--- config.mk ---
export PLATFORM = asap7
export DESIGN_NAME = dplca_node_id_alloc_flat
export DESIGN_NICKNAME = d
export VERILOG_FILES = /design/src/rtl/dplca_node_id_alloc_if.sv /design/src/rtl/dplca_node_id_alloc.sv /design/src/flat_wrapper.sv
export SDC_FILE = /design/constraint.sdc
export NUM_CORES = 1
export LEC_CHECK = 0
export BUFFER_PORTS_ARGS = -buffer_cell BUFx2_ASAP7_75t_R
export CAP_MARGIN = 20
export CORE_MARGIN = 2
export CORE_UTILIZATION = 45
export CORNER = BC
export CTS_CLUSTER_SIZE = 24
export DETAILED_ROUTE_END_ITERATION = 10
export HOLD_SLACK_MARGIN = 10.0
export PLACE_DENSITY = 0.64
export SLEW_MARGIN = 20
export SYNTH_ARGS = -nofsm -noshare
export SYNTH_HDL_FRONTEND = slang
export SYNTH_SLANG_ARGS = --single-unit
--- constraint.sdc ---
# times in ps, capacitances in fF
create_clock -name clk -period 380 [get_ports clk]
set_input_delay 76 -clock clk [delete_from_list [all_inputs] [get_ports clk]]
set_output_delay 76 -clock clk [all_outputs]
set_load 2 [all_outputs]
--- src/rtl/dplca_node_id_alloc_if.sv ---
// Aging-block view of the DPLCA TXOP claim table: edge-signalled updates,
// the per-TXOP claim report and the full claim bitmap.
interface dplca_node_id_alloc_if;
    logic         dplca_txop_table_upd;
    logic         dplca_new_age;
    logic [7:0]   dplca_txop_id;
    logic [1:0]   dplca_txop_claim;
    logic [255:0] txop_claim_table;

    modport master (
        output dplca_txop_table_upd,
        output dplca_new_age,
        output dplca_txop_id,
        output dplca_txop_claim,
        output txop_claim_table
    );

    modport slave (
        input dplca_txop_table_upd,
        input dplca_new_age,
        input dplca_txop_id,
        input dplca_txop_claim,
        input txop_claim_table
    );
endinterface

--- src/rtl/dplca_node_id_alloc.sv ---
// Picks an unclaimed PLCA local node ID from the aging block's claim table,
// holds it conflict-free through CONFIRM_AGES aging windows, then publishes it.
module dplca_node_id_alloc #(
    parameter int CONFIRM_AGES = 1,
    parameter int RETRY_MAX    = 15
) (
    input  logic                   clk,
    input  logic                   reset_n,
    input  logic                   dplca_en,
    dplca_node_id_alloc_if.slave   aging,
    input  logic [7:0]             max_node_id,
    output logic [7:0]             local_nodeID,
    output logic                   dplca_id_valid,
    output logic [3:0]             retry_cnt,
    output logic [2:0]             alloc_state
);

    typedef enum logic [2:0] {
        ST_DISABLED = 3'd0,
        ST_WAIT_AGE = 3'd1,
        ST_SCAN     = 3'd2,
        ST_CLAIM    = 3'd3,
        ST_ASSIGNED = 3'd4,
        ST_NO_FREE  = 3'd5
    } state_t;

    localparam logic [7:0] CONFIRM = 8'(CONFIRM_AGES);
    localparam logic [3:0] RETRY_SAT = 4'(RETRY_MAX);
    localparam logic [1:0] CLAIMED = 2'd1;

    state_t         state_reg, state_next;
    logic [7:0]     ptr_reg, ptr_next;
    logic [7:0]     age_cnt_reg, age_cnt_next;
    logic [7:0]     scan_cnt_reg, scan_cnt_next;
    logic [255:0]   snap_reg, snap_next;
    logic [7:0]     id_reg, id_next;
    logic           valid_reg, valid_next;
    logic [3:0]     retry_reg, retry_next;
    logic           upd_d_reg, age_d_reg;
    logic           upd_re_reg, upd_re_next;
    logic           age_re_reg, age_re_next;
    logic [7:0]     upd_id_reg, upd_id_next;
    logic [1:0]     upd_claim_reg, upd_claim_next;

    logic [7:0]     last_id;
    logic [7:0]     ptr_adv;
    logic [7:0]     id_adv;
    logic           upd_rise;
    logic           conflict;

    assign last_id  = max_node_id - 8'd1;
    assign ptr_adv  = (ptr_reg >= last_id) ? 8'd1 : ptr_reg + 8'd1;
    assign id_adv   = (id_reg  >= last_id) ? 8'd1 : id_reg  + 8'd1;
    assign upd_rise = aging.dplca_txop_table_upd & ~upd_d_reg;
    // The report is latched at its own edge so a late-changing id cannot alias.
    assign conflict = upd_re_reg && (upd_id_reg == id_reg) && (upd_claim_reg == CLAIMED);

    always_ff @(posedge clk or negedge reset_n) begin
        if (!reset_n) begin
            state_reg     <= ST_DISABLED;
            ptr_reg       <= 8'd1;
            age_cnt_reg   <= 8'd0;
            scan_cnt_reg  <= 8'd0;
            snap_reg      <= '0;
            id_reg        <= 8'd0;
            valid_reg     <= 1'b0;
            retry_reg     <= 4'd0;
            upd_d_reg     <= 1'b0;
            age_d_reg     <= 1'b0;
            upd_re_reg    <= 1'b0;
            age_re_reg    <= 1'b0;
            upd_id_reg    <= 8'd0;
            upd_claim_reg <= 2'd0;
        end else begin
            state_reg     <= state_next;
            ptr_reg       <= ptr_next;
            age_cnt_reg   <= age_cnt_next;
            scan_cnt_reg  <= scan_cnt_next;
            snap_reg      <= snap_next;
            id_reg        <= id_next;
            valid_reg     <= valid_next;
            retry_reg     <= retry_next;
            upd_d_reg     <= aging.dplca_txop_table_upd;
            age_d_reg     <= aging.dplca_new_age;
            upd_re_reg    <= upd_re_next;
            age_re_reg    <= age_re_next;
            upd_id_reg    <= upd_id_next;
            upd_claim_reg <= upd_claim_next;
        end
    end

    always_comb begin
        state_next     = state_reg;
        ptr_next       = ptr_reg;
        age_cnt_next   = age_cnt_reg;
        scan_cnt_next  = scan_cnt_reg;
        snap_next      = snap_reg;
        id_next        = id_reg;
        valid_next     = valid_reg;
        retry_next     = retry_reg;
        upd_re_next    = upd_rise & dplca_en & (state_reg != ST_DISABLED);
        age_re_next    = aging.dplca_new_age & ~age_d_reg & dplca_en & (state_reg != ST_DISABLED);
        upd_id_next    = upd_rise ? aging.dplca_txop_id    : upd_id_reg;
        upd_claim_next = upd_rise ? aging.dplca_txop_claim : upd_claim_reg;

        unique case (state_reg)
            ST_DISABLED: begin
                ptr_next     = 8'd1;
                age_cnt_next = 8'd0;
                id_next      = 8'd0;
                valid_next   = 1'b0;
                retry_next   = 4'd0;
                if (dplca_en) begin
                    state_next = ST_WAIT_AGE;
                end
            end
            ST_WAIT_AGE: begin
                if (age_re_reg) begin
                    snap_next     = aging.txop_claim_table;
                    scan_cnt_next = 8'd0;
                    state_next    = ST_SCAN;
                end
            end
            ST_SCAN: begin
                if (max_node_id < 8'd2) begin
                    state_next = ST_NO_FREE;
                end else if (!snap_reg[ptr_reg]) begin
                    id_next      = ptr_reg;
                    age_cnt_next = 8'd0;
                    state_next   = ST_CLAIM;
                end else begin
                    ptr_next      = ptr_adv;
                    scan_cnt_next = scan_cnt_reg + 8'd1;
                    if (scan_cnt_reg + 8'd1 == last_id) begin
                        state_next = ST_NO_FREE;
                    end
                end
            end
            ST_CLAIM: begin
                if (conflict) begin
                    if (retry_reg != RETRY_SAT) begin
                        retry_next = retry_reg + 4'd1;
                    end
                    ptr_next   = id_adv;
                    state_next = ST_WAIT_AGE;
                end else if (age_re_reg) begin
                    age_cnt_next = age_cnt_reg + 8'd1;
                    if (age_cnt_reg + 8'd1 >= CONFIRM) begin
                        valid_next = 1'b1;
                        state_next = ST_ASSIGNED;
                    end
                end
            end
            ST_ASSIGNED: begin
                // Own transmissions claim the ID, so table reports are ignored here.
            end
            ST_NO_FREE: begin
                if (age_re_reg) begin
                    snap_next     = aging.txop_claim_table;
                    ptr_next      = 8'd1;
                    scan_cnt_next = 8'd0;
                    state_next    = ST_SCAN;
                end
            end
            default: begin
                state_next = ST_DISABLED;
            end
        endcase

        // Disable aborts any state and clears outputs on the very next edge.
        if (!dplca_en) begin
            state_next    = ST_DISABLED;
            ptr_next      = 8'd1;
            age_cnt_next  = 8'd0;
            scan_cnt_next = 8'd0;
            id_next       = 8'd0;
            valid_next    = 1'b0;
            retry_next    = 4'd0;
        end
    end

    assign local_nodeID   = id_reg;
    assign dplca_id_valid = valid_reg;
    assign retry_cnt      = retry_reg;
    assign alloc_state    = state_reg;

endmodule
--- src/flat_wrapper.sv ---
// flat-port wrapper written by rule: the top's interface ports become plain ports
module dplca_node_id_alloc_flat 
#(
    parameter int CONFIRM_AGES = 1,
    parameter int RETRY_MAX    = 15
)
  (clk, reset_n, dplca_en, max_node_id, local_nodeID, dplca_id_valid, retry_cnt, alloc_state, aging_dplca_txop_table_upd, aging_dplca_new_age, aging_dplca_txop_id, aging_dplca_txop_claim, aging_txop_claim_table);
  dplca_node_id_alloc_if aging_i ();
  input  logic clk;
  input  logic reset_n;
  input  logic dplca_en;
  input  logic [7:0] max_node_id;
  output logic [7:0] local_nodeID;
  output logic dplca_id_valid;
  output logic [3:0] retry_cnt;
  output logic [2:0] alloc_state;
  input wire logic [$bits(aging_i.dplca_txop_table_upd)-1:0] aging_dplca_txop_table_upd;
  input wire logic [$bits(aging_i.dplca_new_age)-1:0] aging_dplca_new_age;
  input wire logic [$bits(aging_i.dplca_txop_id)-1:0] aging_dplca_txop_id;
  input wire logic [$bits(aging_i.dplca_txop_claim)-1:0] aging_dplca_txop_claim;
  input wire logic [$bits(aging_i.txop_claim_table)-1:0] aging_txop_claim_table;
  assign aging_i.dplca_txop_table_upd = aging_dplca_txop_table_upd;
  assign aging_i.dplca_new_age = aging_dplca_new_age;
  assign aging_i.dplca_txop_id = aging_dplca_txop_id;
  assign aging_i.dplca_txop_claim = aging_dplca_txop_claim;
  assign aging_i.txop_claim_table = aging_txop_claim_table;
  dplca_node_id_alloc #(.CONFIRM_AGES(CONFIRM_AGES), .RETRY_MAX(RETRY_MAX)) u_core (.clk(clk), .reset_n(reset_n), .dplca_en(dplca_en), .aging(aging_i), .max_node_id(max_node_id), .local_nodeID(local_nodeID), .dplca_id_valid(dplca_id_valid), .retry_cnt(retry_cnt), .alloc_state(alloc_state));
endmodule
======== After elaboration in Yosys (flattened, before gate mapping) ========
Cells that the tools add are included.
word-level totals
  register bits ........................... 310
  output and inout bits ................... 16
  input port bits ......................... 279
  logic and storage cells ................. 117
operators by class
  reduce and logical (&&, ||, !) cells .... 13
  order comparisons ....................... 5
  equal/unequal tests ..................... 28
  bitwise gates (word level) .............. 8
  muxes and demuxes ....................... 43
  $add $sub $neg .......................... 6
operators with widths
  kind                                                                           count
  8-bit two-way mux                                                              19
  8-bit by 1-bit adder with 8-bit output (second input constant)                 4
  8-bit case mux with 2 select lines                                             2
  8-bit case mux with 4 select lines                                             1
  3-bit two-way mux                                                              8
  3-bit by 2-bit != test with 1-bit output (second input constant)               8
  8-bit case mux with 3 select lines                                             1
  8-bit == test                                                                  2
  8-bit >= comparator                                                            2
  3-bit case mux with 5 select lines                                             1
  5-bit AND reduction                                                            3
  4-bit two-way mux                                                              3
  8-bit by 9-bit less-than comparator with 1-bit output (second input constant)  1
  3-bit != test (second input constant)                                          3
  1-bit binary-select mux with 8-bit select                                      1
  8-bit by 1-bit >= comparator with 1-bit output (second input constant)         1
  8-bit by 2-bit less-than comparator with 1-bit output (second input constant)  1
  4-bit by 2-bit != test with 1-bit output (second input constant)               2
  4-bit case mux with 2 select lines                                             1
  4-bit AND reduction                                                            2
  8-bit by 1-bit subtractor with 8-bit output (second input constant)            1
  1-bit AND                                                                      6
  3-bit by 2-bit == test with 1-bit output (second input constant)               2
  3-bit == test (second input constant)                                          2
  other kinds (18)                                                               26

======== Logic depth before layout (Yosys ltp) ========
Gate-level depths: netlist of run 1.
  depth in word-level cells ............... 7
  depth in mapped cells ................... 13
  mapped depth without buffers ............ 10

======== Worst setup path after synthesis of run 1 ========
Ideal clock, no wire load.
  path type ............................... input -> register
  start point ............................. input max_node_id[2]
  end point ............................... register u_core.ptr_reg[4]
  data required time ...................... 365.2 ps
  arrival time ............................ 311.0 ps
  setup time .............................. 14.8 ps
  path buffers ............................ 1
  stages .................................. 10
  slack ................................... 54.3 ps
  path through ............................ BUFx2 > OR5x1 > OR3x1 > NAND2x1 > OA222x2 > OA211x2 > OA21x2 > AND2x2 > AO33x2 > AO21x1
on the way
  word-level cells in the longest chain between the ends .. 7
  elaborated cells on any way between the ends .. 13
  those cells by class .................... 1 x add/sub; 3 x order compare; 1 x eq/ne; 7 x mux; 1 x reduce/logical
RTL lines
  what                                         RTL line                    source
  start: declaration                           flat_wrapper.sv:12          input logic [7:0] max_node_id;
  8-bit by 1-bit subtractor with 8-bit output  dplca_node_id_alloc.sv:51   assign last_id = max_node_id - 8'd1;
  8-bit >= comparator                          dplca_node_id_alloc.sv:52   assign ptr_adv = (ptr_reg >= last_id) ? 8'd1 : ptr_reg + 8'd1;
  8-bit two-way mux                            dplca_node_id_alloc.sv:52
  8-bit two-way mux                            dplca_node_id_alloc.sv:127  end else if (!snap_reg[ptr_reg]) begin
  8-bit two-way mux                            dplca_node_id_alloc.sv:125  if (max_node_id < 8'd2) begin
  8-bit case mux with 4 select lines           dplca_node_id_alloc.sv:106  unique case (state_reg)
  8-bit two-way mux                            dplca_node_id_alloc.sv:171  if (!dplca_en) begin
  end signal: assignment                       dplca_node_id_alloc.sv:76   ptr_reg <= ptr_next;
  end: declaration                             dplca_node_id_alloc.sv:32   logic [7:0] ptr_reg, ptr_next;
Parallel ways exist; a longest one is shown, timed or not. The select of a mux whose other input is x is not followed.
A chain may end at the register's enable or synchronous reset.

======== Worst setup path in the final report of run 1 ========
  start point ............................. register u_core.ptr_reg[1]
  end point ............................... register u_core.scan_cnt_reg[5]
on the way
  word-level cells in the longest chain between the ends .. 4
RTL lines
  what                                                       RTL line                    source
  1-bit binary-select mux with 8-bit select                  dplca_node_id_alloc.sv:127
  1-bit two-way mux (implied by the code)                    dplca_node_id_alloc.sv:127
  3-bit by 2-bit != test with 1-bit output (no source line)  n/a
  4-bit AND reduction (no source line)                       n/a
  end signal: assignment                                     dplca_node_id_alloc.sv:78   scan_cnt_reg <= scan_cnt_next;
  end: declaration                                           dplca_node_id_alloc.sv:34   logic [7:0] scan_cnt_reg, scan_cnt_next;
No other way between the ends. The select of a mux whose other input is x is not followed.

==> flow_metrics.tcl, run 1 <==
set metrics [dict create \
    viasPerCell 7.730 \
    nets 2419 \
    drv_slew 0 \
    diodes 0 \
    p_leak_nw 137.3 \
    row_count 85 \
    finalHoldViolCount 0 \
    combPwrFrac_pct 39.5 \
    drc_errors 0 \
    htree_levels 1 \
    dp.cells 2283 \
    min_from "aging_txop_claim_table[227]" \
    clk_latency_ps 69 \
    yosysSeqAreaShare_pct 48.74 \
    cts_root_buf "BUFx8" \
    drive_above_1_share_pct 27.38 \
    clock-skew-final_ps 7.644 \
    synth-adder-area-share_pct 0.2721 \
    cp_data_required_time_ps 441 \
    timing.fmax_mhz 2638 \
    setup_viol 0 \
    pin_count 295 \
    synth-xor-area-share_pct 1.596 \
    worstSetupPathType "reg -> reg" \
    ir_worst_vdd_mv 5.746 \
    drt-pass1-iter-count 4 \
    r2r_start "u_core.ptr_reg[1]" \
    drv_cap 0 \
    synthSimpleGateAreaFrac_pct 17.81 \
    gp_congestion 0.5787 \
    synth_cell_type_count 45 \
    wl_m2_mm 2.350 \
    vias 17942 \
    arrival_ps 440 \
    dieArea_um2 737.0 \
    crit_start "u_core.ptr_reg[1]" \
    seq_power_share_pct 41.1 \
    power.net_switching_mw 1.715 \
    grt_usage_pct 10.40 \
    pwr-share-clk_pct 19.4 \
    status "complete, no violations" \
    avgSynthCellArea_um2 0.1517 \
    synthArstFlopShare_pct 100.0 \
    placed_area_um2 276.2 \
    drt-total-wl_mm 6.580 \
    grt_overflow_total 0 \
    synthTopCellsByArea "DFFASRHQNx1 (49%), AO21x1 (12%), NOR2x1 (9.9%)" \
    route.m4.wl_um 860 \
    synth-main-ff-cell "DFFASRHQNx1" \
    synth_comb_area_leader "compound AO/OA/AOI/OAI gates" \
    tns_ps 0 \
    stdcell_count 2321 \
    fillerInstances 2759 \
    post-route-util_pct 53.73 \
    worstHoldPathCells 2 \
    syn_area_um2 241.1 \
    rsz0062_at_grt "no" \
    clk_path_buf_depth 3 \
    drtAntennaViolNets 0 \
    p_per_area_nw_per_um2 17350 \
    cts.clk_slew.worst_paths_ps 17 \
    finalPower_mw 4.934 \
    p_int_mw 3.218 \
    synth_seq_cells 310 \
    fin_crit_sh_pct 99.75 \
    setup_slack_ps 0.9367 \
    dieWidth_um 27.15 \
    hp-class "in -> reg" \
    cts.repair.resized 0 \
    wl_per_cell_um 2.835 \
    cp-end-kind "flip-flop" \
    yosysMostFrequentCell "AO21x1" \
    area_growth_pct 17.92 \
    grt_first_pass_wirelength_mm 9.671 \
    fin_area_um2 284.3 \
    die_h_um 27.15 \
    grt_max_degree 92 \
    ys_warn_count 1 \
    grt_pass1_vias 15840 \
    slew_headroom_pct 18.95 \
    tightestPinTransition_ps 259.3 \
    period_minus_slack_ps 379.1 \
    rr_worst_depth 13 \
    swShare_pct 34.77 \
    place_ws_ps 22.30 \
    hold_ws_ps 18.40 \
    yosysTopAreaCell "DFFASRHQNx1" \
    port-buffer-count 294 \
    coreArea_um2 529.2 \
    critPathLaunchType "flip-flop" \
    wl_m3_mm 3.005 \
    largest_reg_flops 256 \
    dp_hpwl_mm 4.931 \
    start_util_pct 45.57 \
    yosysTopAreaCellShare_pct 48.74 \
    cts_buffers 18 \
    synth_commonest_cells "AO21x1 (337), DFFASRHQNx1 (310), NOR2x1 (273)" \
    worstPathMaxFanout 41 \
    cts_tree "done" \
    cts.sinks 310 \
    syn-instance-count 1590 \
    first_iter_violations 535 \
    synth-compound-area-share_pct 26.18 \
]
-- worst max-delay path: stages, from the launching register on --
cell,delay (ps)
DFFASRHQNx1,49
BUFx6f,24
NOR2x2,13
BUFx6f,19
AND2x2,30
OR4x1,24
AO32x1,23
OA22x2,19
AOI211x1,16
OA211x2,30
OR2x2,24
AOI211x1,22
BUFx3,22
AO221x1,22
-- area by class of cell --
| type | instances | area [um^2] | share of cell area, % |
|---|---|---|---|
| well taps | 170 | 4.957 | 1.743 |
| multi-input cells | 1085 | 110.6 | 38.91 |
| clock buffers | 24 | 6.707 | 2.359 |
| tie cells | 310 | 13.56 | 4.769 |
| inverters | 69 | 3.062 | 1.077 |
| clock inverters | 7 | 0.8311 | 0.2923 |
| flip-flops and latches | 310 | 117.5 | 41.33 |
| repair buffers | 346 | 27.06 | 9.517 |
-- cells by family (layout without fill, tap and decap cells) --
logic type                 after synthesis  in the layout
AOI/OAI and AO/OA                      574            574
other                                    1            310
buffers and inverters                  194            446
DFF                                    310            310
and+or+nand+nor                        482            482
adders and majority gates                5              5
xor gates and xnor gates                24             24
-- power by group through the flow --
stage | combinational [mW] | clock, mW | sequential, mW
after floorplan | 1.72 | 0 | 1.96
after global placement | 1.91 | 0 | 2.05
after detailed placement | 1.92 | 0 | 2.05
after CTS | 1.93 | 0.968 | 2.03
after global routing | 2.03 | 1.00 | 2.05
final | 1.95 | 0.959 | 2.03
-- layer usage --
metal	track usage (%)	vias up
M7	0	-
M6	0	0
M5	3.445	6
M4	3.949	216
M3	19.85	1330
M2	24.00	10040
M1	-	6350
-- cell usage in the layout (no fill, tap or decap), drive strengths merged, types with 10 or more instances in the layout --
cell type / instances
AND2: 63
AND3: 23
AND4: 12
AO21: 337
AO22: 26
AO221: 42
AO32: 10
AOI21: 16
BUF: 370
DFFASRHQN: 310
INV: 75
NAND2: 29
NOR2: 274
OA21: 24
OA211: 37
OAI21: 15
OAI22: 12
OR2: 19
OR3: 40
OR4: 17
TIEHI: 310
XNOR2: 19
-- worst paths after layout --
kind	end	slack, ps
setup / recovery	u_core.scan_cnt_reg[5]	0.9
hold / removal	u_core.snap_reg[227]	18
setup reg to reg	u_core.scan_cnt_reg[5]	0.9
hold reg to reg	u_core.age_re_reg	36
max in group asynchronous	u_core.snap_reg[153]	212
min in group asynchronous	u_core.snap_reg[22]	20
-- repair_timing --
action,4_1_cts,5_1_grt
setup endpoints to repair,0,5
hold buffers,2,1
hold endpoints to repair,2,2
setup buffers,0,4
Power figures use the tool's default switching activity.
==> inputs of run 2 (changes only) <==
REMOVE_ABC_BUFFERS = 1   (was not set)
==> run 2 against run 1 <==
Net effect:
- critical path depth shrank 2
- global-route usage shrank 0.060 points
- sequential share of layout area is essentially flat
- final area is essentially flat
- clock skew grew 1.3 ps
- largest cell class unchanged
- die area is the same
- combinational power is essentially flat
- power grew 0.65%
- register-to-register slack gained 9 ps
==> flow_metrics.tcl, run 2 (synthesis results as in run 1) <==
set metrics [dict create \
    status "complete, no violations" \
    timing.fmax_mhz 2702 \
    grt_usage_pct 10.34 \
    cp_data_required_time_ps 441 \
    gp_congestion 0.5755 \
    arrival_ps 431 \
    start_util_pct 45.57 \
    slowest_stage "DFFASRHQNx1" \
    worstSetupPathType "reg -> reg" \
    slew_headroom_pct 18.94 \
    nets 2409 \
    cts.clk_slew.worst_paths_ps 14 \
    dp_hpwl_mm 4.809 \
    die_h_um 27.15 \
    first_iter_violations 481 \
    hold_ws_ps 15.25 \
    tns_ps 0 \
    grt_pass1_vias 16003 \
    grt_overflow_total 0 \
    path_buf_inv 2 \
    setup_viol 0 \
    drc_errors 0 \
    dieWidth_um 27.15 \
    drt-pass1-iter-count 5 \
    cts_tree "done" \
    ir_worst_vdd_mv 5.662 \
    rr_worst_depth 11 \
    drv_slew 0 \
    dieArea_um2 737.0 \
    clock-skew-final_ps 8.962 \
    row_count 85 \
    cts_buffers 18 \
    wl_per_cell_um 2.826 \
    cts.sinks 310 \
    wl_m2_mm 2.303 \
    route.m4.wl_um 913 \
    p_per_area_nw_per_um2 17470 \
    wl_m3_mm 2.986 \
    period_minus_slack_ps 370.1 \
    p_leak_nw 137.7 \
    coreArea_um2 529.2 \
    vias 17636 \
    port-buffer-count 294 \
    r2r_slack_ps 10 \
    rsz0062_at_grt "no" \
    drive_above_1_share_pct 27.08 \
    hp-class "in -> async" \
    grt_max_degree 101 \
    reg2reg_to "u_core.scan_cnt_reg[2]" \
    diodes 0 \
    clk_latency_ps 71 \
    critPathLaunchType "flip-flop" \
    crit_path_frequent_cell "BUFx6f" \
    pin_count 295 \
    drv_cap 0 \
    post-route-util_pct 53.71 \
    mostFrequentLayoutCell "AO21x1" \
    critPathTopFamily "compound AO/OA/AOI/OAI gates" \
    area_growth_pct 17.87 \
    fin_crit_sh_pct 97.39 \
    finalHoldViolCount 0 \
    htree_levels 1 \
    layout_common_cells "AO21x1 (337), DFFASRHQNx1 (310), TIEHIx1 (310)" \
    r2r_start "u_core.ptr_reg[1]" \
    cts_root_buf "BUFx8" \
    cp-end-kind "flip-flop" \
    clk_path_buf_depth 3 \
    critPathMaxStageDelay_ps 47 \
    worstPathMaxFanout 29 \
    largest_reg_flops 256 \
    cts_setup_buffers 0 \
    drtAntennaViolNets 0 \
    viasPerCell 7.628 \
    path_cells "BUFx6f -> BUFx6f -> AND2x4 -> AO221x1 -> OA221x2 -> OA31x2 -> AOI221x1 -> OA211x2 -> OR2x2 -> AOI211x1 -> AO32x1" \
    drt-total-wl_mm 6.533 \
    crit_start "u_core.ptr_reg[1]" \
    grt_first_pass_wirelength_mm 9.648 \
    tightestPinTransition_ps 259.4 \
]
run 2: cell count changes in the layout (fill, tap and decap cells not counted), sizes merged:
cell     previous run  this run
CKINVDC             1         0
BUF               370       364
INV                75        73
run 2: worst max-delay path by stage:
stage	to	cells after the start	slack [ps]
floorplan	u_core.scan_cnt_reg[2]	5	-1104
global placement	u_core.scan_cnt_reg[3]	10	19
detailed placement	u_core.scan_cnt_reg[5]	10	14
CTS	u_core.scan_cnt_reg[2]	10	11
global route	u_core.scan_cnt_reg[2]	11	1
finish	u_core.scan_cnt_reg[2]	11	10
run 2: repair_timing:
action / 4_1_cts / 5_1_grt
endpoints found under the hold margin: 15 / 0
endpoints found under the setup margin: 0 / 7
gates resized for setup: 0 / 1
hold buffers: 3 / 0
run 2: final cells by class:
class,instances,area (um^2)
multi-input combinational,1085,110.7
fill,2721,245.0
tie,310,13.56
tap,170,4.957
clock buffer,28,7.421
sequential,310,117.5
timing repair buffer,336,26.65
inverter,69,3.062
clock inverter,4,0.3499
run 2: per-stage QoR:
stage / area [um^2] / instances / setup WS (ps) / power [mW]
after global routing: 284.2 / 2312 / 1.160 / 5.111
after global placement: 276.2 / 2277 / 18.82 / 3.955
after detailed placement: 276.2 / 2277 / 13.54 / 3.968
after floorplan: 244.7 / 1774 / -1104 / 3.827
final: 284.2 / 2312 / 9.913 / 4.966
after CTS: 284.2 / 2312 / 10.81 / 4.965
run 2: power breakdown:
group,leakage [nW],switching (mW),internal (mW)
sequential,33.9,0.343,1.66
combinational,96.1,0.913,1.04
clock,7.58,0.449,0.553
total,138,1.70,3.26
run 2: layer usage:
metal / up-vias / GRT usage, % / share of wire [%]
M1: 6331 / - / -
M2: 9805 / 23.88 / 35
M3: 1286 / 19.73 / 46
M4: 214 / 4.304 / 14
M5: 0 / 3.025 / 5.1
M6: 0 / 0 / 0
M7: - / 0 / 0
==> inputs of run 3 (changes only) <==
REMOVE_ABC_BUFFERS = not set   (was 1)
TNS_END_PERCENT = 10   (was not set)
==> run 3 against run 2 <==
Net effect:
- the flow now finishes with violations (setup timing)
- setup slack worse by 15 ps
- clock skew shrank 1.3 ps
- clock power shrank 4%
- flip-flop and latch count stayed put
- sequential power is essentially flat
- sequential share of layout area barely moved
- via count increased by 1.4%
- die area did not move
- maximum frequency fell by 4.0%
- hold slack gained 3.2 ps
- critical path depth grew 2
- critical endpoint is now u_core.scan_cnt_reg[3]
- largest power group unchanged
==> flow_metrics.tcl, run 3 (synthesis results as in run 1) <==
set metrics [dict create \
    status "finished with violations" \
    failed_checks "setup timing" \
    worstSetupPathType "reg -> reg" \
    htree_levels 1 \
    fin_crit_sh_pct 101.4 \
    cts_buffers 18 \
    drv_slew 0 \
    clk_path_buf_depth 3 \
    cts_root_buf "BUFx8" \
    place_ws_ps 22.30 \
    tns_ps -16.91 \
    worstPathMaxFanout 41 \
    drive_above_1_share_pct 27.32 \
    route.m4.wl_um 883 \
    period_minus_slack_ps 385.5 \
    grt_usage_pct 10.40 \
    finalHoldViolCount 0 \
    setup_viol 4 \
    cts_tree "done" \
    cts.clk_slew.worst_paths_ps 16 \
    grt_overflow_total 0 \
    coreArea_um2 529.2 \
    port-buffer-count 294 \
    dieArea_um2 737.0 \
    arrival_ps 447 \
    p_leak_nw 137.0 \
    area_growth_pct 17.85 \
    path_cells "BUFx6f -> NOR2x2 -> BUFx6f -> AND2x2 -> OR4x1 -> AO32x1 -> OA22x2 -> AOI211x1 -> OA211x2 -> OR2x2 -> AOI211x1 -> BUFx3 -> AO221x1" \
    die_h_um 27.15 \
    p_per_area_nw_per_um2 17340 \
    cts.sinks 310 \
    wl_m3_mm 3.006 \
    placed_area_um2 276.2 \
    timing.fmax_mhz 2594 \
    grt_first_pass_wirelength_mm 9.671 \
    slowest_stage "DFFASRHQNx1" \
    vias 17883 \
    row_count 85 \
    grt_max_degree 92 \
    post-route-util_pct 53.70 \
    fin_area_um2 284.2 \
    dp_hpwl_mm 4.931 \
    clock-skew-final_ps 7.703 \
    dieWidth_um 27.15 \
    slew_headroom_pct 20.63 \
    first_iter_violations 574 \
    start_util_pct 45.57 \
    grt_pass1_vias 15840 \
    pin_count 295 \
    tightestPinTransition_ps 254.0 \
    drv_cap 0 \
    nets 2417 \
    wl_m2_mm 2.324 \
    diodes 0 \
    cts.repair.resized 0 \
    viasPerCell 7.712 \
    mostFrequentLayoutCell "AO21x1" \
    rsz0062_at_grt "yes" \
    largest_reg_flops 256 \
    wl_per_cell_um 2.835 \
    critPathMaxStageDelay_ps 53 \
    drt-pass1-iter-count 4 \
    cp-end-kind "flip-flop" \
    ir_worst_vdd_mv 5.770 \
    drt-total-wl_mm 6.575 \
    hp-class "in -> reg" \
    clk_latency_ps 69 \
    drtAntennaViolNets 0 \
    setup_slack_ps -5.467 \
    critPathLaunchType "flip-flop" \
    cp_data_required_time_ps 441 \
    gp_congestion 0.5787 \
    layout_common_cells "AO21x1 (337), DFFASRHQNx1 (310), TIEHIx1 (310)" \
    drc_errors 0 \
]
-- run 3: path summary, 6_finish.rpt --
check	slack [ps]	cells past startpoint	end	from
worst max-delay path	-5	13	u_core.scan_cnt_reg[3]	u_core.ptr_reg[1]
worst min-delay path	18	2	u_core.snap_reg[126]	aging_txop_claim_table[126]
worst max register to register	-5	13	u_core.scan_cnt_reg[3]	u_core.ptr_reg[1]
worst min register to register	36	1	u_core.age_re_reg	u_core.age_d_reg
max in group asynchronous	215	3	u_core.snap_reg[184]	reset_n
min in group asynchronous	20	2	u_core.snap_reg[22]	reset_n
-- run 3: worst max-delay path: cells and delay by family, from the launching register on --
kind,cells,cell delay [ps]
compound gates,6,134
simple gates,4,90
buf+inv,3,67
flops,1,53
-- run 3: report_power, final --
group | leakage (nW) | internal (mW) | switching [mW]
clock | 7.12 | 0.508 | 0.451
combinational | 96.0 | 1.04 | 0.900
sequential | 33.9 | 1.66 | 0.362
-- run 3: area by class of cell --
cell class | instances | area (um^2)
fillers | 2761 | 245.0
flip-flops and latches | 310 | 117.5
multi-input cells | 1085 | 110.6
repair buffers | 344 | 26.89
tie cells | 310 | 13.56
clock buffers | 24 | 6.707
well taps | 170 | 4.957
inverters | 69 | 3.062
clock inverters | 7 | 0.8311
-- run 3: timing repair --
action | CTS | global route
setup endpoints to repair | 0 | 5
hold buffers | 2 | 1
setup buffers | 0 | 2
hold endpoints to repair | 2 | 2
-- run 3: per-stage QoR --
step	std cells	hold slack, ps	total power, mW
after floorplan	1899	36.94	3.679
after global placement	2283	38.66	3.958
after detailed placement	2283	38.24	3.968
after CTS	2316	14.28	4.924
after global routing	2319	13.42	5.074
final	2319	18.49	4.928
-- run 3: per-layer routing --
metal	share of wire (%)	GRT usage [%]	vias up
M1	-	-	6346
M2	35	24.00	9963
M3	46	19.85	1351
M4	13	3.949	217
M5	5.5	3.445	6
M6	0	0	0
M7	0	0	-
